This design was run with a modified .lib file in place of the original IHP SG13G2 PDK's. Gate delays, capacitances and power were changed (see the excerpt below), so these are not the results of the original IHP SG13G2. The PDK's .lef, .gds and wire RC files are unchanged.

## src/rtl/csi2_pkt_handler.sv

```systemverilog
// CSI-2 packet stage: header parse, payload stream with byte-accurate tkeep.
// Define CSI2_PKT_ECC_CHECK_EN to enable the header ECC check.
module csi2_pkt_handler #(
  parameter int DATA_LANES = 4
) (
  input  logic                       byte_clk_i,
  input  logic                       rst_n_i,
  input  logic [DATA_LANES-1:0][7:0] word_i,
  input  logic                       valid_i,
  output logic                       pkt_done_o,
  output logic                       hdr_valid_o,
  output logic [1:0]                 vc_o,
  output logic [5:0]                 data_type_o,
  output logic [15:0]                word_count_o,
  output logic                       ecc_err_o,
  output logic [31:0]                pkt_tdata_o,
  output logic [3:0]                 pkt_tkeep_o,
  output logic                       pkt_tvalid_o,
  output logic                       pkt_tlast_o
);

  if (DATA_LANES != 4) begin : g_bad_lanes
    $error("csi2_pkt_handler: only DATA_LANES=4 is supported");
  end

  typedef enum logic [1:0] {
    IDLE    = 2'd0,
    PAYLOAD = 2'd1,
    FLUSH   = 2'd2
  } state_e;

  state_e state_q, state_d;

  logic [31:0] word_w;
  logic [16:0] bytes_left_q, bytes_left_d;
  logic [16:0] pay_w;
  logic [3:0]  keep_w;
  logic [31:0] mask_w;
  logic        short_w;
  logic        ecc_bad_w;

  logic        done_q, done_d;
  logic        hdr_q, hdr_d;
  logic [1:0]  vc_q, vc_d;
  logic [5:0]  dt_q, dt_d;
  logic [15:0] wc_q, wc_d;
  logic [31:0] tdata_q, tdata_d;
  logic [3:0]  tkeep_q, tkeep_d;
  logic        tvalid_q, tvalid_d;
  logic        tlast_q, tlast_d;

  assign word_w  = word_i;
  assign short_w = (word_w[5:4] == 2'b00);

`ifdef CSI2_PKT_ECC_CHECK_EN
  logic [23:0] ecc_di_w;
  logic [5:0]  ecc_w;
  logic        ecc_err_q;
  logic [1:0]  unused_ecc_w;

  assign ecc_di_w = word_w[23:0];
  assign unused_ecc_w = word_w[31:30];

  always_comb begin
    ecc_w[0] = ^(ecc_di_w & 24'hF12CB7);
    ecc_w[1] = ^(ecc_di_w & 24'hF2555B);
    ecc_w[2] = ^(ecc_di_w & 24'h749A6D);
    ecc_w[3] = ^(ecc_di_w & 24'hB8E38E);
    ecc_w[4] = ^(ecc_di_w & 24'hDF03F0);
    ecc_w[5] = ^(ecc_di_w & 24'hEFFC00);
  end

  assign ecc_bad_w = (ecc_w != word_w[29:24]);

  always_ff @(posedge byte_clk_i or negedge rst_n_i) begin
    if (!rst_n_i) begin
      ecc_err_q <= 1'b0;
    end else begin
      ecc_err_q <= (state_q == IDLE) && valid_i && ecc_bad_w;
    end
  end

  assign ecc_err_o = ecc_err_q;
`else
  logic [7:0] unused_ecc_w;

  assign unused_ecc_w = word_w[31:24];
  assign ecc_bad_w    = 1'b0;
  assign ecc_err_o    = 1'b0;
`endif

  // Payload bytes still owed once the two CRC bytes are set aside.
  assign pay_w = (bytes_left_q > 17'd2) ? (bytes_left_q - 17'd2) : 17'd0;

  always_comb begin
    keep_w = 4'h0;
    unique case (1'b1)
      (pay_w >= 17'd4): keep_w = 4'hF;
      (pay_w == 17'd3): keep_w = 4'h7;
      (pay_w == 17'd2): keep_w = 4'h3;
      (pay_w == 17'd1): keep_w = 4'h1;
      default:          keep_w = 4'h0;
    endcase
  end

  assign mask_w = {{8{keep_w[3]}}, {8{keep_w[2]}},
                   {8{keep_w[1]}}, {8{keep_w[0]}}};

  always_ff @(posedge byte_clk_i or negedge rst_n_i) begin
    if (!rst_n_i) begin
      state_q      <= IDLE;
      bytes_left_q <= '0;
      done_q       <= 1'b0;
      hdr_q        <= 1'b0;
      vc_q         <= '0;
      dt_q         <= '0;
      wc_q         <= '0;
      tdata_q      <= '0;
      tkeep_q      <= '0;
      tvalid_q     <= 1'b0;
      tlast_q      <= 1'b0;
    end else begin
      state_q      <= state_d;
      bytes_left_q <= bytes_left_d;
      done_q       <= done_d;
      hdr_q        <= hdr_d;
      vc_q         <= vc_d;
      dt_q         <= dt_d;
      wc_q         <= wc_d;
      tdata_q      <= tdata_d;
      tkeep_q      <= tkeep_d;
      tvalid_q     <= tvalid_d;
      tlast_q      <= tlast_d;
    end
  end

  always_comb begin
    state_d = state_q;
    unique case (state_q)
      IDLE: begin
        if (valid_i) begin
          state_d = (short_w || ecc_bad_w) ? FLUSH : PAYLOAD;
        end
      end
      PAYLOAD: begin
        if (!valid_i) begin
          state_d = IDLE;
        end else if (bytes_left_q <= 17'd4) begin
          state_d = FLUSH;
        end
      end
      FLUSH: begin
        if (!valid_i) begin
          state_d = IDLE;
        end
      end
      default: state_d = IDLE;
    endcase
  end

  always_comb begin
    bytes_left_d = bytes_left_q;
    done_d       = 1'b0;
    hdr_d        = 1'b0;
    vc_d         = vc_q;
    dt_d         = dt_q;
    wc_d         = wc_q;
    tdata_d      = '0;
    tkeep_d      = '0;
    tvalid_d     = 1'b0;
    tlast_d      = 1'b0;
    unique case (state_q)
      IDLE: begin
        if (valid_i) begin
          hdr_d = 1'b1;
          vc_d  = word_w[7:6];
          dt_d  = word_w[5:0];
          wc_d  = word_w[23:8];
          if (short_w || ecc_bad_w) begin
            done_d       = 1'b1;
            bytes_left_d = '0;
          end else begin
            bytes_left_d = {1'b0, word_w[23:8]} + 17'd2;
          end
        end
      end
      PAYLOAD: begin
        if (valid_i) begin
          if (pay_w != 17'd0) begin
            tvalid_d = 1'b1;
            tkeep_d  = keep_w;
            tlast_d  = (pay_w <= 17'd4);
            tdata_d  = word_w & mask_w;
          end
          bytes_left_d = (bytes_left_q > 17'd4) ?
                         (bytes_left_q - 17'd4) : 17'd0;
          done_d = (bytes_left_q <= 17'd4);
        end else begin
          // Truncated: close an open payload with an empty last beat.
          tvalid_d     = (pay_w != 17'd0);
          tlast_d      = (pay_w != 17'd0);
          done_d       = 1'b1;
          bytes_left_d = '0;
        end
      end
      default: ;
    endcase
  end

  assign pkt_done_o   = done_q;
  assign hdr_valid_o  = hdr_q;
  assign vc_o         = vc_q;
  assign data_type_o  = dt_q;
  assign word_count_o = wc_q;
  assign pkt_tdata_o  = tdata_q;
  assign pkt_tkeep_o  = tkeep_q;
  assign pkt_tvalid_o = tvalid_q;
  assign pkt_tlast_o  = tlast_q;

endmodule

```

## config.mk

```make
export PLATFORM = ihp-sg13g2
export DESIGN_NAME = csi2_pkt_handler
export DESIGN_NICKNAME = d
export VERILOG_FILES = /design/src/rtl/csi2_pkt_handler.sv
export SDC_FILE = /design/constraint.sdc
export NUM_CORES = 1
export LEC_CHECK = 0
export ABC_AREA = 1
export BUFFER_PORTS_ARGS = -buffer_cell sg13g2_buf_1
export CAP_MARGIN = 10
export CORE_ASPECT_RATIO = 1.5
export CORE_MARGIN = 25
export CORE_UTILIZATION = 40
export CTS_CLUSTER_SIZE = 4
export DETAILED_ROUTE_END_ITERATION = 8
export GPL_ROUTABILITY_DRIVEN = 0
export GPL_TIMING_DRIVEN = 0
export LIB_FILES = /design/modified/sg13g2_stdcell_typ_1p20V_25C.lib
export PLACE_DENSITY = 0.61
export SLEW_MARGIN = 40
export SYNTH_ARGS = -nofsm -noshare
export SYNTH_HDL_FRONTEND = slang
export SYNTH_SLANG_ARGS = --single-unit
```

## constraint.sdc

```tcl
create_clock -name byte_clk_i -period 1.5 [get_ports byte_clk_i]
set_input_delay 0.225 -clock byte_clk_i [delete_from_list [all_inputs] [get_ports byte_clk_i]]
set_output_delay 0.225 -clock byte_clk_i [all_outputs]
set_load 0.01 [all_outputs]
```

## ihp-sg13g2_excerpts/config.mk

```make
# Some lines of ihp-sg13g2/config.mk
# The design's config.mk overrides what is set with ?=.
export DONT_USE_CELLS += \
sg13g2_lgcp_1 \
sg13g2_sighold \
sg13g2_slgcp_1 \
sg13g2_dfrbp_2
export IO_PLACER_V ?= Metal2
export IO_PLACER_H ?= Metal3
export MIN_ROUTING_LAYER    ?= Metal2
export MAX_ROUTING_LAYER    ?= Metal5
```

## ihp-sg13g2_excerpts/tech.lef

```lef
# Some lines of ihp-sg13g2/lef/sg13g2_tech.lef
LAYER Metal2
  TYPE ROUTING ;
  DIRECTION VERTICAL ;
  PITCH 0.48 ;
  WIDTH 0.20 ;
END Metal2
LAYER Metal3
  TYPE ROUTING ;
  DIRECTION HORIZONTAL ;
  PITCH 0.42 ;
  WIDTH 0.20 ;
END Metal3
LAYER Metal4
  TYPE ROUTING ;
  DIRECTION VERTICAL ;
  PITCH 0.48 ;
  WIDTH 0.20 ;
END Metal4
LAYER Metal5
  TYPE ROUTING ;
  DIRECTION HORIZONTAL ;
  PITCH 0.42 ;
  WIDTH 0.20 ;
END Metal5
# Some lines of ihp-sg13g2/lef/sg13g2_stdcell.lef
SITE CoreSite
  CLASS CORE ;
  SIZE 0.48 BY 3.78 ;
END CoreSite
```

## ihp-sg13g2_excerpts/setRC.tcl

```tcl
# Some lines of ihp-sg13g2/setRC.tcl
# Resistance in kohm and capacitance in pF, per um of wire. Final timing uses extracted values instead.
set_layer_rc -layer Metal2 -resistance 2.53519E-03 -capacitance 1.69121E-04
set_layer_rc -layer Metal3 -resistance 1.54329E-03 -capacitance 1.82832E-04
set_layer_rc -layer Metal4 -resistance 6.31424E-04 -capacitance 1.66454E-04
set_layer_rc -layer Metal5 -resistance 6.84051E-04 -capacitance 8.57431E-05
set_wire_rc -signal -resistance 2.07259E-03 -capacitance 1.73072E-04
set_wire_rc -clock -resistance 2.48603E-03 -capacitance 1.44812E-04
```

## ihp-sg13g2_excerpts/modified/cells.lib

```liberty
/* Modified .lib (not the original IHP SG13G2 values) */
/* An excerpt, not the whole library; the values are the modified ones that the flow read. Cells:
   for some kinds of gate, the type with the most instances after synthesis of the first run. Some
   cells of the worst setup path after synthesis of the first run are included. Delay tables are
   given for some arcs of that path, cut to the rows and columns near its slews and loads. Of an
   arc's conditions, only those that set its delay on the path are kept. Further tables are
   examples, with their first few index points only. Everything else is left out. */
/* /design/modified/sg13g2_stdcell_typ_1p20V_25C.lib (modified) */
library (sg13g2_stdcell_typ_1p20V_25C) {
  delay_model : table_lookup;
  capacitive_load_unit (1,pf);
  leakage_power_unit : "1pW";
  time_unit : "1ns";
  voltage_unit : "1V";
  input_threshold_pct_fall : 50;
  input_threshold_pct_rise : 50;
  nom_voltage : 1.2;
  output_threshold_pct_fall : 50;
  output_threshold_pct_rise : 50;
  slew_lower_threshold_pct_fall : 20;
  slew_lower_threshold_pct_rise : 20;
  slew_upper_threshold_pct_fall : 80;
  slew_upper_threshold_pct_rise : 80;
  power_lut_template (POWER_7x7ds1) {
    variable_1 : input_transition_time;
    variable_2 : total_output_net_capacitance;
  }
  lu_table_template (TIMING_DELAY_7x7ds1) {
    variable_1 : input_net_transition;
    variable_2 : total_output_net_capacitance;
  }
  power_lut_template (passive_POWER_7x1ds1) {
    variable_1 : input_transition_time;
  }
  cell (sg13g2_a21oi_1) {
    area : 9.072;
    cell_leakage_power : 81.2787;
    pin (Y) {
      direction : "output";
      function : "!((A1*A2)+B1)";
      max_capacitance : 0.3;
      timing () {
        related_pin : "B1";
        timing_sense : negative_unate;
        timing_type : combinational;
        when : "(A1 * !A2)";
        cell_fall (TIMING_DELAY_7x7ds1) {
          index_1 ("0.0186, 0.0966");
          index_2 ("0.001, 0.0234");
          values ( \
            "0.0164732, 0.0550213", \
            "0.0325959, 0.089187" \
          );
        }
      }
      internal_power () {
        related_pin : "B1";
        rise_power (POWER_7x7ds1) {
          index_1 ("0.0186, 0.0966");
          index_2 ("0.001, 0.0234");
          values ( \
            "0.0015213, 0.00182483", \
            "0.00148097, 0.00165601" \
          );
        }
      }
    }
    pin (A1) {
      direction : "input";
      capacitance : 0.00349615;
      rise_capacitance : 0.00346367;
      fall_capacitance : 0.00352863;
    }
    pin (A2) {
      direction : "input";
      capacitance : 0.00353741;
      rise_capacitance : 0.00359115;
      fall_capacitance : 0.00348367;
    }
    pin (B1) {
      direction : "input";
      capacitance : 0.00333882;
      rise_capacitance : 0.00342061;
      fall_capacitance : 0.00325704;
    }
  }
  cell (sg13g2_and3_1) {
    area : 12.7008;
    cell_leakage_power : 118.796;
    pin (X) {
      direction : "output";
      function : "(A*B*C)";
      max_capacitance : 0.3;
      timing () {
        related_pin : "A";
        timing_sense : positive_unate;
        timing_type : combinational;
        cell_rise (TIMING_DELAY_7x7ds1) {
          index_1 ("0.0186, 0.0966");
          index_2 ("0.001, 0.0234, 0.039");
          values ( \
            "0.0854054, 0.157233, 0.198997", \
            "0.115615, 0.187927, 0.229966" \
          );
        }
      }
    }
    pin (A) {
      direction : "input";
      capacitance : 0.00202858;
      rise_capacitance : 0.00202288;
      fall_capacitance : 0.00203426;
    }
    pin (B) {
      direction : "input";
      capacitance : 0.00201153;
      rise_capacitance : 0.00204522;
      fall_capacitance : 0.00197783;
    }
    pin (C) {
      direction : "input";
      capacitance : 0.00201798;
      rise_capacitance : 0.00206129;
      fall_capacitance : 0.00197468;
    }
  }
  cell (sg13g2_buf_1) {
    area : 7.2576;
    cell_leakage_power : 69.4997;
    pin (X) {
      direction : "output";
      function : "A";
      max_capacitance : 0.3;
    }
    pin (A) {
      direction : "input";
      capacitance : 0.00178808;
      rise_capacitance : 0.00181126;
      fall_capacitance : 0.0017649;
    }
  }
  cell (sg13g2_buf_16) {
    area : 45.36;
    pin (X) {
      direction : "output";
      function : "A";
      max_capacitance : 4.8;
      timing () {
        related_pin : "A";
        timing_sense : positive_unate;
        timing_type : combinational;
        cell_rise (TIMING_DELAY_7x7ds1) {
          index_1 ("0.0186, 0.0966");
          index_2 ("0.001, 0.3744");
          values ( \
            "0.0548502, 0.127343", \
            "0.0917378, 0.1654" \
          );
        }
      }
    }
    pin (A) {
      direction : "input";
      capacitance : 0.0134694;
      rise_capacitance : 0.0136953;
      fall_capacitance : 0.0132436;
    }
  }
  cell (sg13g2_dfrbpq_1) {
    area : 48.9888;
    cell_leakage_power : 362.466;
    pin (Q) {
      direction : "output";
      function : "IQ";
      max_capacitance : 0.3;
      timing () {
        related_pin : "CLK";
        timing_sense : non_unate;
        timing_type : rising_edge;
        cell_fall (TIMING_DELAY_7x7ds1) {
          index_1 ("0.0186, 0.0966");
          index_2 ("0.001, 0.0234, 0.039");
          values ( \
            "0.152742, 0.207027, 0.241294", \
            "0.189975, 0.244384, 0.278787" \
          );
        }
      }
    }
    pin (CLK) {
      direction : "input";
      capacitance : 0.0025758;
      rise_capacitance : 0.0027615;
      fall_capacitance : 0.00235916;
      internal_power () {
        rise_power (passive_POWER_7x1ds1) {
          index_1 ("0.0186, 0.0966");
          values ( \
            "0.00762229, 0.00735574" \
          );
        }
      }
    }
    pin (D) {
      direction : "input";
      capacitance : 0.00132025;
      rise_capacitance : 0.00131086;
      fall_capacitance : 0.00132964;
    }
    pin (RESET_B) {
      direction : "input";
      capacitance : 0.00473059;
      rise_capacitance : 0.00473983;
      fall_capacitance : 0.00472289;
    }
    ff (IQ,IQN) {
      clear : "RESET_B'";
      clocked_on : "CLK";
      next_state : "D";
    }
  }
  cell (sg13g2_inv_1) {
    area : 5.4432;
    cell_leakage_power : 42.2121;
    pin (Y) {
      direction : "output";
      function : "!(A)";
      max_capacitance : 0.3;
    }
    pin (A) {
      direction : "input";
      capacitance : 0.0029248;
      rise_capacitance : 0.00297758;
      fall_capacitance : 0.00287202;
    }
  }
  cell (sg13g2_inv_4) {
    area : 10.8864;
    pin (Y) {
      direction : "output";
      function : "!(A)";
      max_capacitance : 1.2;
      timing () {
        related_pin : "A";
        timing_sense : negative_unate;
        timing_type : combinational;
        cell_rise (TIMING_DELAY_7x7ds1) {
          index_1 ("0.0186, 0.0966, 0.174");
          index_2 ("0.001, 0.0936, 0.156");
          values ( \
            "0.0145377, 0.0734364, 0.1112", \
            "0.0270274, 0.110337, 0.149562", \
            "0.0330347, 0.139496, 0.183435" \
          );
        }
      }
    }
    pin (A) {
      direction : "input";
      capacitance : 0.0114455;
      rise_capacitance : 0.0116507;
      fall_capacitance : 0.0112402;
    }
  }
  cell (sg13g2_nand2_1) {
    area : 7.2576;
    cell_leakage_power : 81.2456;
    pin (Y) {
      direction : "output";
      function : "!(A*B)";
      max_capacitance : 0.3;
    }
    pin (A) {
      direction : "input";
      capacitance : 0.00305909;
      rise_capacitance : 0.0031033;
      fall_capacitance : 0.00301487;
    }
    pin (B) {
      direction : "input";
      capacitance : 0.00315681;
      rise_capacitance : 0.00328179;
      fall_capacitance : 0.00303181;
    }
  }
  cell (sg13g2_nand2_2) {
    area : 10.8864;
    pin (Y) {
      direction : "output";
      function : "!(A*B)";
      max_capacitance : 0.6;
      timing () {
        related_pin : "A";
        timing_sense : negative_unate;
        timing_type : combinational;
        cell_fall (TIMING_DELAY_7x7ds1) {
          index_1 ("0.0186, 0.0966, 0.174");
          index_2 ("0.001, 0.0468, 0.078");
          values ( \
            "0.0274814, 0.127202, 0.193035", \
            "0.0481776, 0.168186, 0.234819", \
            "0.0598548, 0.203785, 0.274505" \
          );
        }
      }
    }
    pin (A) {
      direction : "input";
      capacitance : 0.00592712;
      rise_capacitance : 0.00602527;
      fall_capacitance : 0.00582897;
    }
    pin (B) {
      direction : "input";
      capacitance : 0.00605592;
      rise_capacitance : 0.00630945;
      fall_capacitance : 0.00580239;
    }
  }
  cell (sg13g2_nor2_1) {
    area : 7.2576;
    cell_leakage_power : 38.1448;
    pin (Y) {
      direction : "output";
      function : "!(A+B)";
      max_capacitance : 0.3;
      timing () {
        related_pin : "B";
        timing_sense : negative_unate;
        timing_type : combinational;
        cell_rise (TIMING_DELAY_7x7ds1) {
          index_1 ("0.0186, 0.0966");
          index_2 ("0.001, 0.0234");
          values ( \
            "0.0198485, 0.094015", \
            "0.0326582, 0.113785" \
          );
        }
      }
      internal_power () {
        related_pin : "B";
        rise_power (POWER_7x7ds1) {
          index_1 ("0.0186, 0.0966, 0.174");
          index_2 ("0.001, 0.0234");
          values ( \
            "0.00161027, 0.00191146", \
            "0.00155014, 0.00172886", \
            "0.00166122, 0.00171292" \
          );
        }
      }
    }
    pin (A) {
      direction : "input";
      capacitance : 0.00258458;
      rise_capacitance : 0.00256035;
      fall_capacitance : 0.0026088;
    }
    pin (B) {
      direction : "input";
      capacitance : 0.0024812;
      rise_capacitance : 0.00254385;
      fall_capacitance : 0.00241854;
    }
  }
  cell (sg13g2_o21ai_1) {
    area : 9.072;
    cell_leakage_power : 77.2504;
    pin (Y) {
      direction : "output";
      function : "!((A1+A2)*B1)";
      max_capacitance : 0.3;
      timing () {
        related_pin : "A1";
        timing_sense : negative_unate;
        timing_type : combinational;
        cell_rise (TIMING_DELAY_7x7ds1) {
          index_1 ("0.0186, 0.0966");
          index_2 ("0.001, 0.0234");
          values ( \
            "0.0487943, 0.163248", \
            "0.0696043, 0.186903" \
          );
        }
      }
    }
    pin (A1) {
      direction : "input";
      capacitance : 0.00273096;
      rise_capacitance : 0.00280599;
      fall_capacitance : 0.00265593;
    }
    pin (A2) {
      direction : "input";
      capacitance : 0.00270589;
      rise_capacitance : 0.00285731;
      fall_capacitance : 0.00255446;
    }
    pin (B1) {
      direction : "input";
      capacitance : 0.0025998;
      rise_capacitance : 0.00267269;
      fall_capacitance : 0.00252691;
    }
  }
  cell (sg13g2_tielo) {
    area : 7.2576;
    cell_leakage_power : 35.8658;
    pin (L_LO) {
      direction : "output";
      function : "0";
    }
  }
}
```

The following results are with the modified .lib, not the original.
; Word level (Yosys, flattened, before mapping)
; Cells that the tools add are included.
; Widths: inputs -> output; s select.
[word_totals]
ff_bits = 83
latch_bits = 0
ramBits = 0
rom_bits = 0
out_inout_bits = 65
elab_cells = 66
mem_count = 0
[classes]
addsub = 3
mul = 0
n_div = 0
n_lt_le_gt_ge = 5
n_eq_ne = 8
n_shift = 0
n_mux = 31
bitwise_logic = 1
reduce_logical = 7
[op_table]
columns = operator, count
row1 = $mux 32, 3
row2 = $mux 17, 5
row3 = $eq 17x2->1 const B, 2
row4 = $le 17x3->1 const B, 2
row5 = $pmux 17 s2, 1
row6 = $and 32x32->32, 1
row7 = $add 16x2->17 const B, 1
row8 = $eq 17x1->1 const B, 1
row9 = $ge 17x3->1 const B, 1
row10 = $gt 17x2->1 const B, 1
row11 = $gt 17x3->1 const B, 1
row12 = $reduce_bool 17->1, 1
row13 = $sub 17x2->17 const B, 1
row14 = $sub 17x3->17 const B, 1
row15 = $pmux 4 s4, 1
row16 = $mux 4, 3
row17 = $mux 1, 11
row18 = $mux 2, 5
row19 = $pmux 2 s3, 1
row20 = $logic_not 2->1, 2
row21 = $ne 2x2->1 const B, 2
row22 = $reduce_and 2->1, 2
row23 = $ne 3x3->1 const B, 1
row24 = $reduce_and 3->1, 1
row25 = 4 further kinds, 4

; Depth between registers and ports, before layout
; Gate-level depths: netlist of the first run.
[depth]
word_depth = 8
mapped_depth = 18
mapped_depth_nobuf = 18

; Least setup slack after synthesis of the first run
; OpenSTA, ideal clock, no wires.
[synth_timing]
path_kind = register -> register
startpoint = register bytes_left_q[3]
endpoint = register bytes_left_q[4]
t_arrival_ps = 804
required_ps = 1379
path_slack_ps = 575
path_stages_with_launch = 18
path_buffers = 1
cell_sequence = dfrbpq_1 > nor2_2 > nand2_2 > nor2_1 > inv_2 > nor2_2 > inv_2 > nor2_2 > inv_2 > nor2_2 > nor2_2 > inv_4 > nor2_2 > inv_4 > buf_16 > nor2_1 > nor3_1 > a21oi_1
[synth_between]
elab_chain_cells = 4
word_cells_on_any_way = 5
cone_classes = add/sub (1) / order compare (1) / mux (3)
[synth_lines]
columns = item, line
row1 = start: declaration, 35  ; logic [16:0] bytes_left_q, bytes_left_d;
row2 = start signal: assignment, 124  ; bytes_left_q <= bytes_left_d;
row3 = $sub 17x3->17 or $gt 17x3->1 (tied branches), "196, 195"
row4 = $mux 17 (*), 195  ; bytes_left_d = (bytes_left_q > 17'd4) ?
row5 = $mux 17 (*), 188  ; if (valid_i) begin
row6 = $pmux 17 s2 (*), 172  ; unique case (state_q)
; Mark *: on every way between the ends. The rest lies on a longest branch, timed or not.
; A chain may end at the register's enable or synchronous reset.

; Final worst setup path of the first run
[layout_timing]
startpoint = register bytes_left_q[3]
endpoint = register bytes_left_q[9]
; Same word-level chain as after synthesis.

; Use of the excerpt's cells after synthesis of the first run
[synth_cells_by_type]
columns = cell_type, count, area_um2
row1 = nor2_1, 121, 878.2
row2 = inv_1, 85, 462.7
row3 = dfrbpq_1, 83, 4066.1
row4 = a21oi_1, 52, 471.7
row5 = buf_1, 10, 72.6
row6 = nand2_1, 6, 43.5
row7 = inv_4, 2, 21.8
row8 = nand2_2, 2, 21.8
row9 = buf_16, 1, 45.4
row10 = and3_1, 1, 12.7
row11 = o21ai_1, 1, 9.1
row12 = tielo, 1, 7.3
row13 = other types (15), 103, 1114.0
row14 = total, 468, 7226.7

; Worst setup path after synthesis of the first run, arc by arc
; OpenSTA, ideal clock, no wires.
[synth_launch]
path_kind = register -> register
launch_clk_at_ns = 0.0000
[synth_arcs]
columns = cell_type, arc, edges, input_transition_ns, fanout, load_pF, arc_delay_ns, t_out_ns
row1 = dfrbpq_1, CLK to Q, rise to fall, 0.0000, 5, 0.0153, 0.1786, 0.1786
row2 = nor2_2, A to Y, fall to rise, 0.0550, 4, 0.0150, 0.0528, 0.2313
row3 = nand2_2, A to Y, rise to fall, 0.0471, 3, 0.0084, 0.0523, 0.2836
row4 = nor2_1, B to Y, fall to rise, 0.0417, 1, 0.0059, 0.0403, 0.3239
row5 = inv_2, A to Y, rise to fall, 0.0396, 4, 0.0141, 0.0344, 0.3583
row6 = nor2_2, B to Y, fall to rise, 0.0268, 3, 0.0121, 0.0380, 0.3963
row7 = inv_2, A to Y, rise to fall, 0.0386, 3, 0.0116, 0.0313, 0.4275
row8 = nor2_2, B to Y, fall to rise, 0.0236, 4, 0.0150, 0.0422, 0.4698
row9 = inv_2, A to Y, rise to fall, 0.0462, 2, 0.0071, 0.0277, 0.4974
row10 = nor2_2, B to Y, fall to rise, 0.0190, 3, 0.0133, 0.0385, 0.5360
row11 = nor2_2, B to Y, rise to fall, 0.0434, 2, 0.0126, 0.0244, 0.5604
row12 = inv_4, A to Y, fall to rise, 0.0192, 9, 0.0252, 0.0301, 0.5904
row13 = nor2_2, B to Y, rise to fall, 0.0289, 6, 0.0263, 0.0314, 0.6219
row14 = inv_4, A to Y, fall to rise, 0.0347, 3, 0.0231, 0.0324, 0.6543
row15 = buf_16, A to X, rise to rise, 0.0293, 10, 0.0504, 0.0695, 0.7238
row16 = nor2_1, B to Y, rise to fall, 0.0264, 1, 0.0024, 0.0154, 0.7392
row17 = nor3_1, C to Y, fall to rise, 0.0109, 1, 0.0034, 0.0415, 0.7807
row18 = a21oi_1, B1 to Y, rise to fall, 0.0497, 1, 0.0013, 0.0236, 0.8043
[synth_capture]
t_arrival_ns = 0.8043
required_ns = 1.3788
path_slack_ns = 0.5746

The following results are with the modified .lib, not the original.
==> flow_summary.toml, run 1 <==
[outcome]
run_status = "finished, violations left"
violations = "fanout limit"

[logic_synthesis]
yosysTopAreaCellShare_pct = 56.3
synth_top_cell_by_area = "dfrbpq_1"
synth.area.top_cells = "dfrbpq_1 (56%), nor2_1 (12%), a21oi_1 (6.5%)"
syn_area_um2 = 7230
synth.avg_cell_area_um2 = 15.4
synthDistinctLibCells = 27
syn_inst = 468
syn-num-nets = 503
yosysWarnings = 1
synth_seq_cells = 83
synth_seq_area_share_pct = 56.3
ys.flop_type = "dfrbpq_1"
post-synth-top-count-cell = "nor2_1"
synthTopCellsByCount = "nor2_1 (121), inv_1 (85), dfrbpq_1 (83)"

[finish]
area_growth_pct = 24.2
final_core_util_pct = 50.7
fin_nets = 648
antenna_cells = 0
design_area_um2 = 8970
drive_gt1_share_pct = 9.94
stdcell_count = 624

[clock_tree]
clk_path_buf_depth = 2
clk_latency_ns = 0.26
post-cts-setup-buffers = 0
htreeDepth = 4
numCtsBuffers = 17
clk_pin_slew_ns = 0.03
cts_tree = "built"
postCtsResizedCells = 1
cts.sinks = 83
holdBufCountCts = 0
clk_root_buffer_cell = "buf_8"

[die]
die_h_um = 215
coreArea_um2 = 17700
tapCellCount = 0
initial_core_util_pct = 40.8
die-area_um2 = 34300
num_io_pins = 100
die_x_um = 160
rows = 43

[setup_path]
worstSetupStartpointType = "flip-flop"
slowest_stage = "dfrbpq_1"
worst-path-buf-inv = 8
required_ns = 1.64
r2r_slack_ns = 0.16
worstPathArrival_ns = 1.48
crit_fanout = 8
crit_family = "simple AND/OR/NAND/NOR gates"
slowest_delay_ns = 0.21
end_kind = "flip-flop"
worstSetupPathType = "flip-flop to flip-flop"
cp_cell_sequence = "nor2_2, nand2_2, nor2_1, inv_2, nor2_2, inv_2, nor2_2, inv_2, nor2_2, nor2_2, inv_4, buf_2, nor2_2, inv_4, buf_8, buf_2, nor2_2, nor3_1, a21oi_1"
critPathMostFrequentCell = "nor2_2"

[sta]
skew_ns = 0.00421
finalSetupViolations = 0
slew_violations = 0
hold_violations = 0
setup_ws_ns = 0.159
rsz0062_at_grt = "no"
drv_fanout = 1
tns_ns = 0
fin_crit_ns = 1.34
slew_headroom_pct = 90.9
worst_pin_slew_ns = 0.228
max_freq_mhz = 746
min_period_over_period_pct = 89.4

[grt]
use_metal2_pct = 18.8
overflow = 0
use_metal3_pct = 8.92
antenna_found_initial = 0
grt_pass1_vias = 3516
use_metal4_pct = 0.293
grtUsageTotal_pct = 6.67
grt_max_degree = 17
grt_pass1_wl_um = 24900
top_usage_layer = "Metal2"

[place]
dp.final_hpwl_um = 13700
preCtsSetupSlack_ns = -0.0247
dp_cells = 594
placed_area_um2 = 8140
numPortBuffers = 98

[detailed_routing]
dr.pass1.iters = 4
vias = 3443
routed-wl-metal4_um = 631
drtAntennaViolNets = 0
drt-metal2-wl_um = 9670
via_per_inst = 5.52
routed_wl_um = 16500
wl_metal3_um = 6220
drt-initial-drc-count = 145
drc = 0
wl_per_cell_um = 26.5

[power]
p_per_area_nw_per_um2 = 789
static-leakage-power_uw = 0.369
ir_worst_vdd_mv = 5.58

[flow_run]
drv_cap = 0

[worst_hold_path]
holdCritPathClass = "input pin to flip-flop"
## final cells by class
type	count	area [µm²]
fill	1050	8740
sequential	83	4070
multi-input combinational	278	2470
clock buffer	17	749
inverter	93	528
clock inverter	13	70.8
timing repair buffer	126	925
buffer	13	151
tie	1	7.26
## worst reg2reg max path, stage delays in order (launching register included)
cell	delay, ns
dfrbpq_1	0.21
nor2_2	0.07
nand2_2	0.07
nor2_1	0.05
inv_2	0.04
nor2_2	0.05
inv_2	0.04
nor2_2	0.06
inv_2	0.03
nor2_2	0.05
nor2_2	0.03
inv_4	0.02
buf_2	0.12
nor2_2	0.06
inv_4	0.04
buf_8	0.06
buf_2	0.12
nor2_2	0.03
nor3_1	0.05
a21oi_1	0.03
## placed cells by master (no fill, tap or decap), types with 2 or more instances in the layout
master	Yosys	final
a21oi_1	52	52
a21oi_2	6	6
a22oi_1	2	2
buf_1	10	133
buf_16	1	17
buf_2	1	3
buf_8	1	2
dfrbpq_1	83	83
inv_1	85	98
inv_2	6	6
inv_4	2	2
nand2_1	6	6
nand2_2	2	2
nand3_1	4	4
nor2_1	121	121
nor2_2	11	11
nor2b_1	7	7
nor3_1	44	44
nor3_2	7	7
nor4_1	7	7
nor4_2	4	4
## final timing paths
path | end | startpoint | cells after the start
min in group asynchronous | vc_o[0] | rst_n_i | 3
setup / recovery | bytes_left_q[9] | bytes_left_q[3] | 19
setup reg to reg | bytes_left_q[9] | bytes_left_q[3] | 19
hold / removal | pkt_tdata_o[27] | word_i[27] | 3
hold reg to reg | data_type_o[2] | data_type_o[2] | 2
max in group asynchronous | data_type_o[0] | rst_n_i | 5
## registers in the layout, indices dropped and copies added (netlist names)
name / flops
bytes_left_q: 17
word_count_o: 16
data_type_o: 6
pkt_tdata_o: 32
state_q: 2
pkt_tkeep_o: 4
vc_o: 2
pkt_tvalid_o: 1
pkt_tlast_o: 1
hdr_valid_o: 1
pkt_done_o: 1
## power by group
group,switching (µW),internal [µW]
registers,249,2770
clock network,647,1570
logic,1240,605
total,2140,4940
## metrics by stage
stage | power, µW | hold WS [ns]
after CTS | 7160 | 0.0715
final | 7080 | 0.0909
after detailed placement | 4900 | 0.248
after global placement | 4780 | 0.247
after floorplan | 4070 | 0.241
after global routing | 7530 | 0.0608
## cells by family after synthesis
kind of cell	share of synthesized area, %
simple gates	26.1
buf+inv	9.39
flops	56.3
compound gates	8.16
other cells	0.100
## routing by layer
metal / part of all wire, % / vias up
Metal1: - / 1854
Metal2: 59 / 1518
Metal4: 3.8 / 0
Metal5: 0 / -
Metal3: 38 / 71
Note: power is estimated with default switching activity, not from simulation.
==> inputs of run 2 (changes only) <==
--- a/config.mk
+++ b/config.mk
@@ -8,7 +8,6 @@
 export ABC_AREA = 1
 export BUFFER_PORTS_ARGS = -buffer_cell sg13g2_buf_1
 export CAP_MARGIN = 10
-export CORE_ASPECT_RATIO = 1.5
 export CORE_MARGIN = 25
 export CORE_UTILIZATION = 40
 export CTS_CLUSTER_SIZE = 4
The following results are with the modified .lib, not the original.
==> run 2 against run 1 <==
The flow still finishes with violations (fanout limit). Fmax down 0.14%. Design area fell by 3.9%. Clock skew increased by 0.0033 ns. Highest routed layer unchanged. Utilization down 2.0 points. Global-route usage is 0.069 points lower. Worst hold slack worse by 0.039 ns. Non-clock buffer count up 1. Setup slack got worse by 0.0018 ns. Final cell count is 0.16% higher. Critical endpoint is now bytes_left_q[5].
==> flow_summary.toml, run 2 (synthesized netlist as in run 1, its figures left out) <==
[clock_tree]
clk_latency_ns = 0.30
post-cts-setup-buffers = 0
cts.sinks = 83
clk_path_buf_depth = 2
cts_tree = "built"
clk_root_buffer_cell = "buf_4"
htreeDepth = 4
numCtsBuffers = 17
clk_pin_slew_ns = 0.03
holdBufCountCts = 0

[setup_path]
end_kind = "flip-flop"
crit_start = "bytes_left_q[2]"
required_ns = 1.68
worstSetupStartpointType = "flip-flop"
crit_fanout = 8
worstPathArrival_ns = 1.52
worstSetupPathType = "flip-flop to flip-flop"
worstReg2RegStart = "bytes_left_q[2]"

[place]
placed_area_um2 = 8150
numPortBuffers = 98
dp_cells = 595
dp.final_hpwl_um = 13500

[sta]
worst_pin_slew_ns = 0.233
slew_violations = 0
skew_ns = 0.00752
finalSetupViolations = 0
fin_crit_ns = 1.34
hold_violations = 0
max_freq_mhz = 745
hold_ws_ns = 0.0516
drv_fanout = 1
rsz0062_at_grt = "no"
min_period_over_period_pct = 89.5
slew_headroom_pct = 90.7

[finish]
design_area_um2 = 8620
fin_nets = 649
layout_commonest_cell = "buf_1"
multi_input_area_um2 = 2470
largest_reg_flops = 32
antenna_cells = 0
stdcell_count = 625
mostFrequentLayoutCells = "buf_1 (134), nor2_1 (121), inv_1 (98)"
fillers = 1100
drive_gt1_share_pct = 9.92
area_growth_pct = 19.3
regArea_um2 = 4070

[grt]
overflow = 0
grt_pass1_wl_um = 25200
antenna_found_initial = 0
grtUsageTotal_pct = 6.60
grt_max_degree = 17
grt_pass1_vias = 3695

[die]
die_x_um = 184
rows = 35
tapCellCount = 0
coreArea_um2 = 17700
initial_core_util_pct = 40.8
die_h_um = 184
die-area_um2 = 34000
num_io_pins = 100

[worst_hold_path]
holdCritPathClass = "input pin to flip-flop"
min_from = "word_i[26]"

[detailed_routing]
via_per_inst = 5.59
dr.pass1.iters = 4
drtAntennaViolNets = 0
routed_wl_um = 16300
vias = 3496
drt-initial-drc-count = 207
drc = 0
wl_per_cell_um = 26.2

[power]
static-leakage-power_uw = 0.371
ir_worst_vdd_mv = 8.62
p_per_area_nw_per_um2 = 720

[outcome]
violations = "fanout limit"
run_status = "finished, violations left"

[flow_run]
drv_cap = 0
## run 2: cell count changes in the layout (fill, tap and decap cells not counted)
cell    change
buf_1       +1
buf_16     -16
buf_4       +1
buf_8      +15
## run 2: path summary, 6_finish.rpt
kind / endpoint / slack (ns) / cells after the start
max: bytes_left_q[5] / 0.16 / 19
min: pkt_tdata_o[26] / 0.05 / 3
max reg2reg: bytes_left_q[5] / 0.16 / 19
min reg2reg: word_count_o[15] / 0.26 / 2
max in group asynchronous: word_count_o[7] / 0.58 / 5
min in group asynchronous: pkt_tdata_o[4] / 0.39 / 3
## run 2: cell type report
cell class	instances	area share [%]
timing repair buffer	127	10.8
inverter	93	6.12
clock inverter	13	0.821
buffer	13	1.75
multi-input combinational	278	28.7
clock buffer	17	4.55
tie	1	0.0842
sequential	83	47.2
## run 2: critical path: stages (launching register included)
cell and delay [ns]:
dfrbpq_1 0.22, nor2_2 0.07, nand2_2 0.06, nor2_1 0.05, inv_2 0.04, nor2_2 0.04
inv_2 0.04, nor2_2 0.05, inv_2 0.03, nor2_2 0.05, nor2_2 0.03, inv_4 0.02
buf_2 0.12, nor2_2 0.06, inv_4 0.04, buf_16 0.07, buf_4 0.12, a21oi_1 0.04
nor3_2 0.04, a21oi_1 0.03
## run 2: where the power goes
part | switching (µW) | total [µW] | internal (µW)
Clock | 550 | 1350 | 801
Sequential | 244 | 3010 | 2760
Combinational | 1240 | 1850 | 606
## run 2: routing by layer
layer | share of wire, % | routed length (µm) | GRT usage, %
Metal4 | 1.5 | 238 | 0
Metal2 | 52 | 8550 | 15.8
Metal3 | 46 | 7560 | 11.1
Metal5 | 0 | 0 | 0
## run 2: repair_timing
action,4_1_cts,5_1_grt
pin swaps,0,0
setup endpoints to repair,9,11
gates resized for setup,2,2
## run 2: per-stage QoR
stage / util [%] / power (µW) / setup WS, ns / setup TNS [ns]
6_report: 48.7 / 6210 / 0.158 / 0
5_1_grt: 48.7 / 6670 / 0.0114 / 0
4_1_cts: 48.6 / 6280 / 0.0313 / 0
3_5_place_dp: 46.0 / 4890 / -0.0579 / -0.310
3_3_place_gp: 44.8 / 4780 / -0.823 / -66.69
2_1_floorplan: - / 4070 / 0.575 / 0
==> inputs of run 3 (changes only) <==
--- a/config.mk
+++ b/config.mk
@@ -8,7 +8,7 @@
 export ABC_AREA = 1
 export BUFFER_PORTS_ARGS = -buffer_cell sg13g2_buf_1
 export CAP_MARGIN = 10
-export CORE_MARGIN = 25
+export CORE_MARGIN = 22
 export CORE_UTILIZATION = 40
 export CTS_CLUSTER_SIZE = 4
 export DETAILED_ROUTE_END_ITERATION = 8
The following results are with the modified .lib, not the original.
==> run 3 against run 2 <==
The run still ends with fanout limit unresolved. Sequential cell count did not move. Combinational power barely moved. Fmax fell by 0.76%. Clock power barely moved. Sequential power barely moved. Critical endpoint unchanged. Highest routed layer unchanged.
==> flow_summary.toml, run 3 (synthesized netlist as in run 1, its figures left out) <==
[sta]
worst_pin_slew_ns = 0.229
rsz0062_at_grt = "no"
slew_headroom_pct = 90.9
max_freq_mhz = 739
hold_ws_ns = 0.0513
slew_violations = 0
min_period_over_period_pct = 90.2
skew_ns = 0.00380
hold_violations = 0
fin_crit_ns = 1.35
finalSetupViolations = 0
drv_fanout = 1

[detailed_routing]
via_per_inst = 5.49
drtAntennaViolNets = 0
drc = 0
drt-initial-drc-count = 158
vias = 3428
wl_per_cell_um = 25.8
dr.pass1.iters = 4
routed_wl_um = 16100

[setup_path]
crit_cells = 19
crit_start = "bytes_left_q[3]"
worst-path-buf-inv = 8
worstSetupPathType = "flip-flop to flip-flop"
rr_worst_depth = 19
worstSetupStartpointType = "flip-flop"
end_kind = "flip-flop"
slowest_delay_ns = 0.21
cp_cell_sequence = "nor2_2, nand2_2, nor2_1, inv_2, nor2_2, inv_2, nor2_2, inv_2, nor2_2, nor2_2, inv_4, buf_2, nor2_2, inv_4, buf_16, buf_2, a21oi_1, nor3_2, a21oi_1"
crit_fanout = 8
worstReg2RegStart = "bytes_left_q[3]"
crit_family = "buffers and inverters"
slowest_stage = "dfrbpq_1"
critPathMostFrequentCell = "nor2_2"
worstPathArrival_ns = 1.53
required_ns = 1.68

[die]
num_io_pins = 100
initial_core_util_pct = 40.8
die-area_um2 = 31800
coreArea_um2 = 17700
die_x_um = 178
tapCellCount = 0
rows = 35
die_h_um = 178

[clock_tree]
clk_latency_ns = 0.30
numCtsBuffers = 17
post-cts-setup-buffers = 0
holdBufCountCts = 0
clk_pin_slew_ns = 0.03
cts.sinks = 83
htreeDepth = 4
clk_root_buffer_cell = "buf_4"
clk_path_buf_depth = 2
cts_tree = "built"

[worst_hold_path]
min_from = "word_i[25]"
holdCritPathClass = "input pin to flip-flop"
hold_depth = 3

[grt]
overflow = 0
antenna_found_initial = 0
grtUsageTotal_pct = 6.94
grt_pass1_wl_um = 24500
grt_max_degree = 17
grt_pass1_vias = 3557

[place]
dp_cells = 594
dp.final_hpwl_um = 13100
numPortBuffers = 98

[power]
static-leakage-power_uw = 0.376
p_per_area_nw_per_um2 = 720
ir_worst_vdd_mv = 11.1

[finish]
stdcell_count = 624
antenna_cells = 0
largest_reg_flops = 32
fin_nets = 648
mostFrequentLayoutCells = "buf_1 (133), nor2_1 (121), inv_1 (98)"
drive_gt1_share_pct = 9.94
layout_commonest_cell = "buf_1"
area_growth_pct = 19.1

[flow_run]
drv_cap = 0

[outcome]
run_status = "finished, violations left"
violations = "fanout limit"
-- run 3: changes by cell type in the layout (fill, tap and decap cells not counted) --
cell,before,now
buf_2,3,4
buf_4,2,1
buf_1,134,133
-- run 3: per-stage QoR --
| step | worst slack, ns | utilization (%) | cell area (µm²) | power [µW] | setup TNS [ns] |
|---|---|---|---|---|---|
| 5_1_grt | 0.0182 | 48.6 | 8610 | 6640 | 0 |
| 3_5_place_dp | -0.0307 | 45.9 | 8140 | 4860 | -0.0702 |
| 2_1_floorplan | 0.575 | - | 7230 | 4070 | 0 |
| 6_report | 0.147 | 48.6 | 8610 | 6200 | 0 |
| 4_1_cts | 0.0180 | 48.6 | 8610 | 6260 | 0 |
| 3_3_place_gp | -0.821 | 44.8 | 7940 | 4770 | -66.81 |
-- run 3: worst register-to-register path, stage by stage (launching register included) --
cell	delay, ns
dfrbpq_1	0.21
nor2_2	0.06
nand2_2	0.07
nor2_1	0.04
inv_2	0.04
nor2_2	0.05
inv_2	0.04
nor2_2	0.05
inv_2	0.03
nor2_2	0.05
nor2_2	0.03
inv_4	0.02
buf_2	0.12
nor2_2	0.06
inv_4	0.04
buf_16	0.07
buf_2	0.14
a21oi_1	0.05
nor3_2	0.04
a21oi_1	0.02
-- run 3: layer usage --
| layer | track usage [%] | vias up | part of all wire [%] | routed length, µm |
|---|---|---|---|---|
| Metal5 | 0 | - | 0 | 0 |
| Metal4 | 0 | 0 | 1.5 | 243 |
| Metal3 | 11.6 | 38 | 46 | 7480 |
| Metal2 | 16.7 | 1553 | 52 | 8360 |
| Metal1 | - | 1837 | - | - |
-- run 3: final cells by class --
type	count	area (µm²)
Tie cell	1	7.26
Timing Repair Buffer	126	920
Inverter	93	528
Buffer	13	151
Multi-Input combinational cell	278	2470
Clock buffer	17	392
Clock inverter	13	70.8
Sequential cell	83	4070
Fill cell	1080	9110
-- run 3: repair_timing --
item,CTS,global route
endpoints found under the setup margin,8,16
cloned,0,0
pin swaps,0,0
gates resized for setup,1,2
-- run 3: path summary, 6_finish.rpt --
path | end | slack (ns)
worst max-delay path | bytes_left_q[5] | 0.15
worst min-delay path | pkt_tdata_o[25] | 0.05
worst max register to register | bytes_left_q[5] | 0.15
worst min register to register | word_count_o[14] | 0.25
max in group asynchronous | pkt_tdata_o[0] | 0.69
min in group asynchronous | word_count_o[5] | 0.32
-- run 3: power by group --
part           internal (µW)  switching [µW]
combinational            603            1220
sequential              2760             236
clock                    801             578
total                   4170            2030
